--- src/rtl/bs_arb_pkg.sv ---
// Shared types and defaults for the bit-stuffer transmit arbiter.
// Build option BS_ARB_WATCHDOG_EN (in bs_tx_arbiter) enables the start watchdog.
package bs_arb_pkg;

   typedef enum logic [2:0] {
      IDLE,
      GRANT,
      STREAM,
      DRAIN,
      GAP
   } arb_state_t;

   typedef enum logic {
      SRC_TOK,
      SRC_DAT
   } src_t;

   localparam int GAP_CYCLES_DEF    = 2;
   localparam int START_TIMEOUT_DEF = 16;

   function automatic logic [7:0] sat_inc8(input logic [7:0] v);
      return (v == 8'hFF) ? v : v + 8'd1;
   endfunction

endpackage

--- src/rtl/bs_arb_rr_pick.sv ---
// Two-way round-robin winner select: a lone requester wins, a tie goes to
// the source that did not win last time.
module bs_arb_rr_pick
   import bs_arb_pkg::*;
(
   input  logic i_tok_req,
   input  logic i_dat_req,
   input  src_t i_last_winner,
   output logic o_win_tok,
   output logic o_win_dat
);

   always_comb begin
      o_win_tok = i_tok_req & (~i_dat_req | (i_last_winner == SRC_DAT));
      o_win_dat = i_dat_req & ~o_win_tok;
   end

endmodule

--- src/rtl/bs_tx_arbiter.sv ---
// Arbitrates token (CRC5) and data (CRC16) bit streams onto a shared stuffing encoder.
// Define BS_ARB_WATCHDOG_EN to abort a grant whose source never starts streaming.
//
// state  | meaning
// IDLE   | no grant, arbitrating requests
// GRANT  | grant held, waiting for first valid bit
// STREAM | granted bits passing through to the encoder
// DRAIN  | stream ended, waiting for encoder to stop sending
// GAP    | grants low for GAP_CYCLES before re-arbitrating
module bs_tx_arbiter
   import bs_arb_pkg::*;
#(
   parameter int GAP_CYCLES    = GAP_CYCLES_DEF,
   parameter int START_TIMEOUT = START_TIMEOUT_DEF
) (
   input  logic clock,
   input  logic reset_n,
   input  logic tok_req,
   input  logic dat_req,
   input  logic tok_valid,
   input  logic tok_bit,
   input  logic dat_valid,
   input  logic dat_bit,
   input  logic bs_ready,
   input  logic bs_sending,
   output logic tok_gnt,
   output logic dat_gnt,
   output logic tok_ready,
   output logic dat_ready,
   output logic enc5_valid,
   output logic enc5_bit,
   output logic enc16_valid,
   output logic enc16_bit,
   output logic busy,
   output logic timeout_err
);

   localparam logic [7:0] GAP_LAST = (GAP_CYCLES > 0) ? 8'(GAP_CYCLES - 1) : 8'd0;
   localparam logic [7:0] TO_LAST  = (START_TIMEOUT > 0) ? 8'(START_TIMEOUT - 1) : 8'd0;

   arb_state_t r_state;
   src_t       r_last_winner;
   logic       r_gnt_tok;
   logic       r_gnt_dat;
   logic [7:0] r_gap_cnt;
   logic [7:0] r_to_cnt;
`ifdef BS_ARB_WATCHDOG_EN
   logic       r_timeout_err;
`endif

   logic w_win_tok;
   logic w_win_dat;
   logic w_valid_g;
   logic w_req_g;
   logic w_fwd;

   bs_arb_rr_pick u_pick (
      .i_tok_req     (tok_req),
      .i_dat_req     (dat_req),
      .i_last_winner (r_last_winner),
      .o_win_tok     (w_win_tok),
      .o_win_dat     (w_win_dat)
   );

   assign w_valid_g = (r_gnt_tok & tok_valid) | (r_gnt_dat & dat_valid);
   assign w_req_g   = (r_gnt_tok & tok_req)   | (r_gnt_dat & dat_req);
   // Once draining, the source is done; anything it presents is not forwarded.
   assign w_fwd     = (r_state != DRAIN);

   always_ff @(posedge clock or negedge reset_n) begin
      if (!reset_n) begin
         r_state       <= IDLE;
         r_last_winner <= SRC_DAT;
         r_gnt_tok     <= 1'b0;
         r_gnt_dat     <= 1'b0;
         r_gap_cnt     <= 8'd0;
         r_to_cnt      <= 8'd0;
`ifdef BS_ARB_WATCHDOG_EN
         r_timeout_err <= 1'b0;
`endif
      end else begin
`ifdef BS_ARB_WATCHDOG_EN
         r_timeout_err <= 1'b0;
`endif
         case (r_state)
            IDLE: begin
               if (w_win_tok | w_win_dat) begin
                  r_gnt_tok     <= w_win_tok;
                  r_gnt_dat     <= w_win_dat;
                  r_last_winner <= w_win_dat ? SRC_DAT : SRC_TOK;
                  r_to_cnt      <= 8'd0;
                  r_state       <= GRANT;
               end
            end
            GRANT: begin
               if (w_valid_g) begin
                  r_state <= STREAM;
               end else if (!w_req_g) begin
                  r_gnt_tok <= 1'b0;
                  r_gnt_dat <= 1'b0;
                  r_state   <= IDLE;
`ifdef BS_ARB_WATCHDOG_EN
               end else if (r_to_cnt == TO_LAST) begin
                  r_timeout_err <= 1'b1;
                  r_gnt_tok     <= 1'b0;
                  r_gnt_dat     <= 1'b0;
                  r_gap_cnt     <= 8'd0;
                  r_state       <= (GAP_CYCLES == 0) ? IDLE : GAP;
`endif
               end else if (r_to_cnt != TO_LAST) begin
                  r_to_cnt <= sat_inc8(r_to_cnt);
               end
            end
            STREAM: begin
               if (!w_valid_g) begin
                  r_state <= DRAIN;
               end
            end
            DRAIN: begin
               if (!bs_sending) begin
                  r_gnt_tok <= 1'b0;
                  r_gnt_dat <= 1'b0;
                  r_gap_cnt <= 8'd0;
                  r_state   <= (GAP_CYCLES == 0) ? IDLE : GAP;
               end
            end
            GAP: begin
               if (r_gap_cnt == GAP_LAST) begin
                  r_state <= IDLE;
               end else begin
                  r_gap_cnt <= sat_inc8(r_gap_cnt);
               end
            end
            default: begin
               r_gnt_tok <= 1'b0;
               r_gnt_dat <= 1'b0;
               r_state   <= IDLE;
            end
         endcase
      end
   end

   assign tok_gnt     = r_gnt_tok;
   assign dat_gnt     = r_gnt_dat;
   assign tok_ready   = r_gnt_tok & bs_ready;
   assign dat_ready   = r_gnt_dat & bs_ready;
   assign enc5_valid  = r_gnt_tok & tok_valid & w_fwd;
   assign enc5_bit    = r_gnt_tok & tok_bit;
   assign enc16_valid = r_gnt_dat & dat_valid & w_fwd;
   assign enc16_bit   = r_gnt_dat & dat_bit;
   assign busy        = (r_state != IDLE);

`ifdef BS_ARB_WATCHDOG_EN
   assign timeout_err = r_timeout_err;
`else
   assign timeout_err = 1'b0;
`endif

endmodule

--- config.mk ---
export PLATFORM = ihp-sg13g2
export DESIGN_NAME = bs_tx_arbiter
export DESIGN_NICKNAME = d
export VERILOG_FILES = /design/src/rtl/bs_arb_pkg.sv /design/src/rtl/bs_arb_rr_pick.sv /design/src/rtl/bs_tx_arbiter.sv
export SDC_FILE = /design/constraint.sdc
export NUM_CORES = 1
export LEC_CHECK = 0
export BUFFER_PORTS_ARGS = -buffer_cell sg13g2_buf_2
export CAP_MARGIN = 20
export CORE_AREA = 18 18 81 84
export CTS_CLUSTER_SIZE = 8
export DETAILED_ROUTE_END_ITERATION = 6
export DIE_AREA = 0 0 99 102
export HOLD_SLACK_MARGIN = 0.06
export PLACE_DENSITY_LB_ADDON = 0.12
export SETUP_SLACK_MARGIN = 0.05
export SYNTH_ARGS = -nofsm -noshare
export SYNTH_HDL_FRONTEND = slang
export SYNTH_HIERARCHICAL = 1
export SYNTH_SLANG_ARGS = --single-unit
--- constraint.sdc ---
create_clock -name clock -period 3.31 [get_ports clock]
set_clock_uncertainty 0.2 [all_clocks]
set_input_delay 0.1655 -clock clock [delete_from_list [all_inputs] [get_ports clock]]
set_output_delay 0.1655 -clock clock [all_outputs]
set_load 0.02 [all_outputs]
# --- Word level (Yosys, flattened, before mapping) ---
# Cells that the tools add are included.
totals:
  regBits: 14
  inputBits: 10
  out_inout_bits: 10
  word_cells: 68
classes:
  addsub: 1
  eq_ne: 16
  muxes: 19
  bitwise_logic: 19
  reduce_logical: 8
ops:
  columns: ["op", "count"]
  rows:
  - ["two-way mux 8 bit", 3]
  - ["two-way mux 3 bit", 6]
  - ["inequality test 2 bit, second input constant", 8]
  - ["case mux 8 bit (2 select lines)", 1]
  - ["case mux 3 bit (5 select lines)", 1]
  - ["AND 1 bit", 12]
  - ["AND reduction 5 bit", 2]
  - ["adder 8 x 1 -> 8 bit, second input constant", 1]
  - ["equality test 8 x 1 -> 1 bit, second input constant", 1]
  - ["equality test 8 bit, second input constant", 1]
  - ["case mux 1 bit (4 select lines)", 2]
  - ["equality test 3 x 2 -> 1 bit, second input constant", 2]
  - ["two-way mux 1 bit", 6]
  - ["bitwise OR 1 bit", 4]
  - ["AND reduction 4 bit", 1]
  - ["equality test 3 x 1 -> 1 bit, second input constant", 1]
  - ["equality test 3 bit, second input constant", 1]
  - ["zero test 3 bit", 1]
  - ["inequality test 3 x 2 -> 1 bit, second input constant", 1]
  - ["inequality test 3 bit, second input constant", 1]
  - ["inverter 1 bit", 3]
  - ["nonzero test 3 bit", 1]
  - ["AND reduction 2 bit", 1]
  - ["nonzero test 2 bit", 1]
  - ["OR reduction 2 bit", 1]

# --- Longest topological paths before layout ---
# Gate-level depths: netlist (run 1).
logic_depth:
  depth_word: 8
  depth_mapped: 7
  ltp_nobuf: 7

# --- Cells and area by module ---
# The synthesis (run 1) kept the hierarchy.
by_module_without_submodules:
  columns: ["module", "instances", "cells_each", "area_each_um2", "seq_area_each_um2"]
  rows:
  - ["bs_tx_arbiter", 1, 121, 1699.9, 685.8]
  - ["bs_arb_rr_pick", 1, 4, 32.7, 0.0]

# --- Worst setup path after synthesis (run 1) ---
# No wires, ideal clock.
synth_path:
  kind: "reg2reg"
  from: "reg r_gap_cnt[2]"
  to: "reg r_gap_cnt[4]"
  setup_time_ns: 0.128
  t_arrival_ns: 0.784
  required_ns: 2.982
  slack_ns: 2.198
  stages_incl_launch_ff: 6
  n_path_buf: 1
  period_less_slack_ns: 1.112
  cell_sequence: "dfrbpq_1 > and4_1 > buf_8 > and3_1 > nand3_1 > o21ai_1"
synth_via:
  elab_chain_cells: 4
  word_cells_on_any_way: 9
  cone_classes: "1 x add/sub; 4 x eq/ne; 3 x mux; 1 x reduce/logical"
synth_lines:
  columns: ["element", "line_no", "rtl"]
  rows:
  - ["from (decl)", "bs_tx_arbiter.sv:45", "logic [7:0] r_gap_cnt;"]
  - ["from (signal assigned)", "bs_tx_arbiter.sv:131", "r_gap_cnt <= sat_inc8(r_gap_cnt);"]
  - ["adder 8 x 1 -> 8 bit", "bs_arb_pkg.sv:22", "return (v == 8'hFF) ? v : v + 8'd1;"]
  - ["two-way mux 8 bit", "bs_arb_pkg.sv:22", null]
  - ["two-way mux 8 bit", "bs_tx_arbiter.sv:128", "if (r_gap_cnt == GAP_LAST) begin"]
  - ["case mux 8 bit (2 select lines)", "bs_tx_arbiter.sv:85", "case (r_state)"]
# Several ways; a longest one is shown, not always the timed one. The select of a mux whose other input is x is not followed.
# A chain may end at the register's enable or synchronous reset.

# --- Final worst setup path (run 1) ---
layout_path:
  from: "reg r_state[2]"
  to: "reg r_gap_cnt[5]"
layout_via:
  elab_chain_cells: 3
  word_cells_on_any_way: 8
  cone_classes: "5 x eq/ne; 1 x mux; 2 x reduce/logical"
layout_lines:
  columns: ["element", "line_no", "rtl"]
  rows:
  - ["from (decl)", "bs_tx_arbiter.sv:41", "arb_state_t r_state;"]
  - ["from (signal assigned)", "bs_tx_arbiter.sv:124", "r_state <= (GAP_CYCLES == 0) ? IDLE : GAP;"]
  - ["equality test 3 bit or equality test 3 x 2 -> 1 bit (tied branches)", "bs_tx_arbiter.sv:85", null]
  - ["inequality test 2 bit (no line) or nonzero test 2 bit (tied branches)", null, null]
  - ["AND reduction 4 bit (no line)", null, null]
# Several ways; a longest one is shown, not always the timed one.

==> out/summary.txt, run 1 <==
========================================================================================
R2r worst-path depth                                                                   6
Tot GR Track Use                                                                   4.96%
Max-slew headroom at the worst pin                                                 90.1%
Total power divided by cell area                                             148 mW/mm^2
Antenna violations before repair                                                       0
Number of storage elements in the synthesis netlist                                   14
Master of the slowest instance on the critical path                         sg13g2_dfrbpq_1
Highest Clock Rate                                                               739 MHz
Port Buffers                                                                          18
CTS Root Buffer Type                                                        sg13g2_buf_2
Largest vdd supply drop                                                         0.877 mV
TritonCTS buffer count                                                                 3
Number of tap instances                                                                0
Tightest Pin Transition                                                         0.249 ns
Final HPWL DP                                                                    2700 um
Die height                                                                        102 um
Largest area contributor in the netlist                                     sg13g2_dfrbpq_1
Largest stage delay on the critical path                                         0.21 ns
Worst setup SP type                                                                 flop
DR WL/cell                                                                       22.7 um
Clk pin slew, worst setup/hold paths                                             0.08 ns
Ratio of cells with drive above 1 in the final layout                              16.3%
Cell area after layout                                                      0.00192 sq mm
Count of maximum capacitance violations                                                0
Worst-case clock buffer depth                                                          2
Sequential share of power                                                          74.1%
Hold Violations, Final                                                                 0
Clock tree from TritonCTS                                                           done
Status                                                                      complete, no violations
# DRC                                                                                  0
Vias in the first global route                                                       939
Total buffers and inverters traversed by the critical path                             3
Number of setup violations in the final report                                         0
Internal Pwr Total                                                                239 uW
Fraction of power consumed by the clock network                                    17.6%
Vias per cell                                                                       6.17
Critical path's top delay family                                            buffers and inverters
Net switching power figure                                                       45.7 uW
Violation count after the first detailed-route iteration                              75
Share of the yosys chip area belonging to registers                                39.6%
Synthesized-area fraction occupied by ao, oa, aoi and oai cells                    15.6%
Worst setup startpoint                                                        r_state[2]
Number of search-and-repair iterations in the first detailed-routing pass              4
DR WL Metal3                                                                     1510 um
RR Endpoint                                                                 r_gap_cnt[5]
Total routed wire length on the Metal2 layer                                     1810 um
Final Util                                                                         47.8%
Gate Count Post-Synth                                                                125
Number of max-slew violations in the final report                                      0
Post-route worst hold slack                                                    0.0667 ns
Number of placement rows                                                              17
Insertion delay to the later sink of the worst-skew pair                         0.17 ns
Wire length of the first global-routing pass                                     5670 um
Final #Nets                                                                          159
Detail Route Metal4 WL                                                             25 um
Maximum fanout along the worst path                                                    7
Kind of critical path                                                            reg2reg
Combined area of all synthesized cells                                      0.00173 sq mm
Post-synthesis share of cell area spent on and, or, nand and nor gates             35.5%
Remaining antenna violation count after routing                                        0
Arrival @ worst endpoint                                                         1.21 ns
Parity-gate share of the synthesized area counting xor and xnor cells                 0%
Area after detailed placement                                               0.00187 sq mm
Average size of a mapped cell                                                 13.9 sq um
Top Layer Used                                                                    Metal4
Max H-tree Level                                                                       1
Relative area change from synthesis to final layout                                10.6%
Reg2reg start                                                                 r_state[2]
Most numerous cell in the Yosys netlist                                     sg13g2_dfrbpq_1
Pins over their fanout limit                                                           0
Total negative slack                                                                0 ns
Post-layout min period                                                           1.35 ns
Antenna Cells                                                                          0
Sw frac                                                                            16.1%
Cell count along the critical path                                                     6
Synth cell count leaders                                                    sg13g2_dfrbpq_1 (14), sg13g2_a21oi_1 (11), sg13g2_nand2_1 (11)
Class of the tightest hold or removal check                                       in2reg
Number of distinct standard cells referenced by the synthesized netlist               29
Crit path required time                                                          3.16 ns
DP Worst Slack                                                                   1.97 ns
Share of Yosys cell area claimed by the top area cell type                         39.6%
Post-Synthesis Net Count                                                             135
Setup repair after global routing missed its margin                                false
Combinational share of power                                                        8.3%
Number of warnings issued by yosys                                                     4
Main combinational cell family by area after synthesis                      simple AND/OR/NAND/NOR gates
Core Area                                                                   0.00401 sq mm
Gpl congestion                                                                     0.547
Worst setup endpoint                                                        r_gap_cnt[5]
Leading cell types by total area after synthesis                            sg13g2_dfrbpq_1 (40%), sg13g2_a21oi_1 (5.8%), sg13g2_nand3_1 (4.7%), sg13g2_nand2_1 (4.6%), sg13g2_nand2b_1 (4.2%)
Starting Density                                                                   43.2%
Total vias in the final route                                                        907
LEAKAGE                                                                         0.137 uW
Remaining global-route overflow                                                        0
Clk sink count                                                                        14
Sort of element at the end of the critical path                                     flop
Total length of routed wires                                                     3340 um
Worst-path cell chain                                                       buf_1 > inv_1 > nor2_2 > buf_1 > nand4_1 > nand4_1
Worst setup slack after layout                                                   1.96 ns
Predominant post-synthesis flop cell                                        sg13g2_dfrbpq_1
Die area                                                                    0.0101 sq mm
Ports placed on the boundary                                                          20
Tcrit/Tclk final                                                                   40.9%
Largest net degree at the start of global routing                                      9
Die width                                                                          99 um
Setup slack of the worst register-to-register path                               1.96 ns
Share of synthesized area spent on multiplexers                                    2.09%
========================================================================================
-- kinds of logic (layout without fill, tap and decap cells) --
family | after synthesis | after routing
compound gates | 27 | 27
mux | 2 | 2
other cells | 1 | 1
buf+inv | 15 | 37
flops | 14 | 14
simple gates | 66 | 66
-- final cells by class --
type	instances	area (sq um)
fill	258	2090
multi-input combinational	95	922
sequential	14	686
timing repair buffer	26	230
inverter	8	43.5
clock buffer	3	27.2
tie	1	7.26
-- worst min-delay path by stage --
stage	from	end	slack, ns	cells past startpoint
2_1_floorplan	reset_n	dat_gnt	0.06	0
3_3_place_gp	r_state[2]	r_state[1]	0.05	1
3_5_place_dp	r_state[2]	r_state[1]	0.06	1
4_1_cts	bs_sending	r_state[0]	0.07	3
5_1_grt	bs_sending	r_state[0]	0.08	3
6_report	bs_sending	r_state[0]	0.07	3
-- metal layers --
layer,track usage [%],vias up
Metal4,0,0
Metal1,-,489
Metal3,7.92,6
Metal2,12.4,412
Metal5,0,-
-- repair_timing --
item                                    4_1_cts  5_1_grt
endpoints found under the setup margin        0        0
resized for setup                             0        0
setup buffers                                 0        0
hold buffers                                  1        0
endpoints found under the hold margin         6        0
-- worst min-delay path, cell delays in order --
cell	delay, ns
sg13g2_buf_2	0.06
sg13g2_a221oi_1	0.13
sg13g2_nor3_1	0.05
-- power groups by stage --
stage / registers [uW] / clock network, uW / logic [uW]
floorplan: 215 / 0 / 11.3
global placement: 215 / 0 / 22.7
detailed placement: 215 / 0 / 23.0
CTS: 211 / 51.4 / 23.8
global route: 210 / 57.4 / 26.0
finish: 211 / 49.9 / 23.6
-- stage by stage --
| stage | instances | total power, uW |
|---|---|---|
| 5_1_grt | 147 | 294 |
| 3_5_place_dp | 143 | 238 |
| 6_report | 147 | 284 |
| 4_1_cts | 147 | 286 |
| 2_1_floorplan | 125 | 226 |
| 3_3_place_gp | 143 | 238 |
-- layout by cell type (no fill, tap or decap), drive strengths merged --
cell type | synthesis | final
dlygate4sd3 | 0 | 1
nand2 | 12 | 12
nand3 | 9 | 9
nand2b | 8 | 8
a21o | 3 | 3
a221oi | 1 | 1
mux2 | 2 | 2
and2 | 7 | 7
o21ai | 7 | 7
nor3 | 6 | 6
buf | 7 | 28
dfrbpq | 14 | 14
a21oi | 11 | 11
nor4 | 2 | 2
nand3b | 2 | 2
tielo | 1 | 1
nand4 | 4 | 4
a22oi | 5 | 5
and4 | 1 | 1
nor2b | 4 | 4
inv | 8 | 8
or2 | 1 | 1
or3 | 1 | 1
and3 | 3 | 3
nor2 | 6 | 6
-- sequential cells by signal (all words and copies together), names as in the netlist --
name,flops
r_gap_cnt,8
dat_gnt,1
r_last_winner,1
tok_gnt,1
r_state,3
No activity file was read; power rests on OpenSTA's default activity.
==> run 2, diff against run 1 <==
Clock period 3.31 ns to 1.1 ns, I/O delays scaled along.
==> run 2 against run 1 <==
Compared with the run above: the flow now finishes with violations (hold timing); power grew to 3.1 times the previous value; sequential power rose to 3.0 times the previous value; first-iteration DRC count up 15%; worst setup slack worse by 1.9 ns; non-clock buffer count up 35; cell count increased by 24%; critical path type unchanged; highest routed layer unchanged.
==> out/summary.txt, run 2 (synthesis results as in run 1) <==
========================================================================================
Max-slew headroom at the worst pin                                                 92.5%   +2.4 points
Largest register by flop count                                                 r_gap_cnt
Multi-input gate area in the final layout                                     1000 sq um   +8.5%
Total buffers and inverters traversed by the critical path                             1   -2
Master of the slowest instance on the critical path                         sg13g2_dfrbpq_2
Gr busiest metal                                                                  Metal2
Largest stage delay on the critical path                                         0.21 ns   about the same
Worst-path cell chain                                                       and4_1 > buf_1 > nand4_1 > nand3_1 > a21o_1
Hold Violations, Final                                                                 1   +1
Post-route worst hold slack                                                   -0.0317 ns   -0.0983 ns
Number of placement rows                                                              17   unchanged
Total of hold buffers inserted after clock tree synthesis                              3   +2
Most common cell after layout, fill and taps aside                          sg13g2_buf_2
Ports placed on the boundary                                                          20   unchanged
Filler instances                                                                     244   -5.4%
# DRC                                                                                  0   unchanged
Tot GR Track Use                                                                   5.73%   +0.76 points
Total Power Consumption                                                           874 uW   +210%
Status                                                                      complete, but fails checks
Metal3 capacity usage during global routing                                        7.95%   +0.037 points
Clock tree from TritonCTS                                                           done
Vias per cell                                                                       5.94   -3.7%
Count of maximum capacitance violations                                                0   unchanged
Post-layout min period                                                           1.09 ns   -0.262 ns
Number of search-and-repair iterations in the first detailed-routing pass              4   unchanged
TritonCTS buffer count                                                                 3   unchanged
Wire length of the first global-routing pass                                     6450 um   +14%
Largest net degree at the start of global routing                                      9   unchanged
Total power divided by cell area                                             366 mW/mm^2   +150%
Port Buffers                                                                          18   unchanged
Reg area                                                                       702 sq um   +2.4%
Crit path required time                                                          0.97 ns   -2.19 ns
Arrival @ worst endpoint                                                         0.96 ns   -0.25 ns
Violation count after the first detailed-route iteration                              86   +15%
Max H-tree Level                                                                       1   unchanged
Die height                                                                        102 um   unchanged
Die area                                                                    0.0101 sq mm   unchanged
Number of flip-flops under the largest register name                                   8   unchanged
Metal2 demand-to-capacity share in global routing                                  15.3%   +2.9 points
Total length of routed wires                                                     3970 um   +19%
Class of the tightest hold or removal check                                       in2reg
Largest vdd supply drop                                                          3.49 mV   +300%
Starting Density                                                                   43.2%   unchanged
Sort of element at the end of the critical path                                     flop
Final HPWL DP                                                                    2950 um   +9.4%
Number of setup violations in the final report                                         0   unchanged
Registers with the most flip-flops                                          r_gap_cnt: 8 flops, r_state: 3 flops
GR Util Metal4                                                                    0.470%   +0.47 points
Tcrit/Tclk final                                                                   99.3%   +58 points
Critical path's top delay family                                            simple AND/OR/NAND/NOR gates
Highest Clock Rate                                                               916 MHz   +24%
Number of tap instances                                                                0   unchanged
Total vias in the final route                                                       1081   +19%
Clk pin slew, worst setup/hold paths                                             0.08 ns   about the same
Tightest Pin Transition                                                         0.189 ns   -0.0600 ns
Insertion delay to the later sink of the worst-skew pair                         0.17 ns   about the same
Gpl congestion                                                                     0.567   +3.7%
Number of max-slew violations in the final report                                      0   unchanged
Violated checks                                                              hold timing
LEAKAGE                                                                         0.113 uW   -17%
DR WL/cell                                                                       21.8 um   -4.1%
Clk sink count                                                                        14   unchanged
Final Util                                                                         59.5%   +12 points
Remaining global-route overflow                                                        0   unchanged
Die width                                                                          99 um   unchanged
Antenna Cells                                                                          0   unchanged
Core Area                                                                   0.00401 sq mm   unchanged
Vias in the first global route                                                      1071   +14%
Worst setup SP type                                                                 flop
Antenna violations before repair                                                       0   unchanged
Setup repair after global routing missed its margin                                 true
Final #Nets                                                                          194   +22%
Maximum fanout along the worst path                                                    3   -4
Pins over their fanout limit                                                           0   unchanged
Kind of critical path                                                            reg2reg
Commonest non-fill, non-tap cells in the layout                             sg13g2_buf_2 (31), sg13g2_buf_1 (24), sg13g2_nand2_1 (9), sg13g2_nand3_1 (9), sg13g2_dfrbpq_2 (9)
CTS Root Buffer Type                                                        sg13g2_buf_2
Ratio of cells with drive above 1 in the final layout                              36.8%   +20 points
Relative area change from synthesis to final layout                                37.6%
Remaining antenna violation count after routing                                        0   unchanged
Worst-case clock buffer depth                                                          2   unchanged
========================================================================================
run 2: worst paths after layout:
check / startpoint / endpoint / slack (ns) / cells past startpoint
worst max-delay path: r_gap_cnt[2] / r_gap_cnt[0] / 0.008 / 5
worst max register to register: r_gap_cnt[2] / r_gap_cnt[0] / 0.008 / 5
worst min-delay path: tok_req / r_last_winner / -0.03 / 4
worst min register to register: r_last_winner / r_last_winner / 0.12 / 2
min in group asynchronous: reset_n / r_gap_cnt[5] / 0.28 / 2
max in group asynchronous: reset_n / r_gap_cnt[7] / 0.22 / 3
run 2: layer usage:
metal	wire [um]	part of all wire [%]
Metal3	1580	40
Metal5	0	0
Metal4	254	6.4
Metal2	2130	54
run 2: final cells by class:
type / instances / area share, %
Tie cell: 1 / 0.304
Sequential cell: 14 / 29.5
Timing Repair Buffer: 61 / 25.2
Multi-Input combinational cell: 95 / 41.9
Clock buffer: 3 / 1.14
Inverter: 8 / 1.98
run 2: worst reg2reg max path: cells and delay by family, from the launching register on:
family / cells / stage delay, ns
compound gates: 1 / 0.10
buf+inv: 1 / 0.09
flops: 1 / 0.21
simple gates: 3 / 0.38
run 2: where the power goes:
part	internal [uW]	switching [uW]	total, uW
logic	38.4	41.6	80.1
clock network	55.1	101	156
registers	634	3.82	638
total	727	146	874
run 2: repair_timing:
action,4_1_cts,5_1_grt
resized for setup,25,14
endpoints found under the setup margin,20,20
pin swaps,5,14
setup buffers,5,7
hold endpoints to repair,11,2
run 2: through the flow:
step / instance area (sq um) / std cells / TNS [ns] / setup slack [ns]
floorplan: 1740 / 125 / 0 / 0.0135
global placement: 2060 / 164 / -0.0294 / -0.0233
detailed placement: 2060 / 164 / -0.0925 / -0.0457
CTS: 2270 / 175 / 0 / 0.0186
global route: 2380 / 182 / -0.467 / -0.0835
finish: 2380 / 182 / 0 / 0.00785
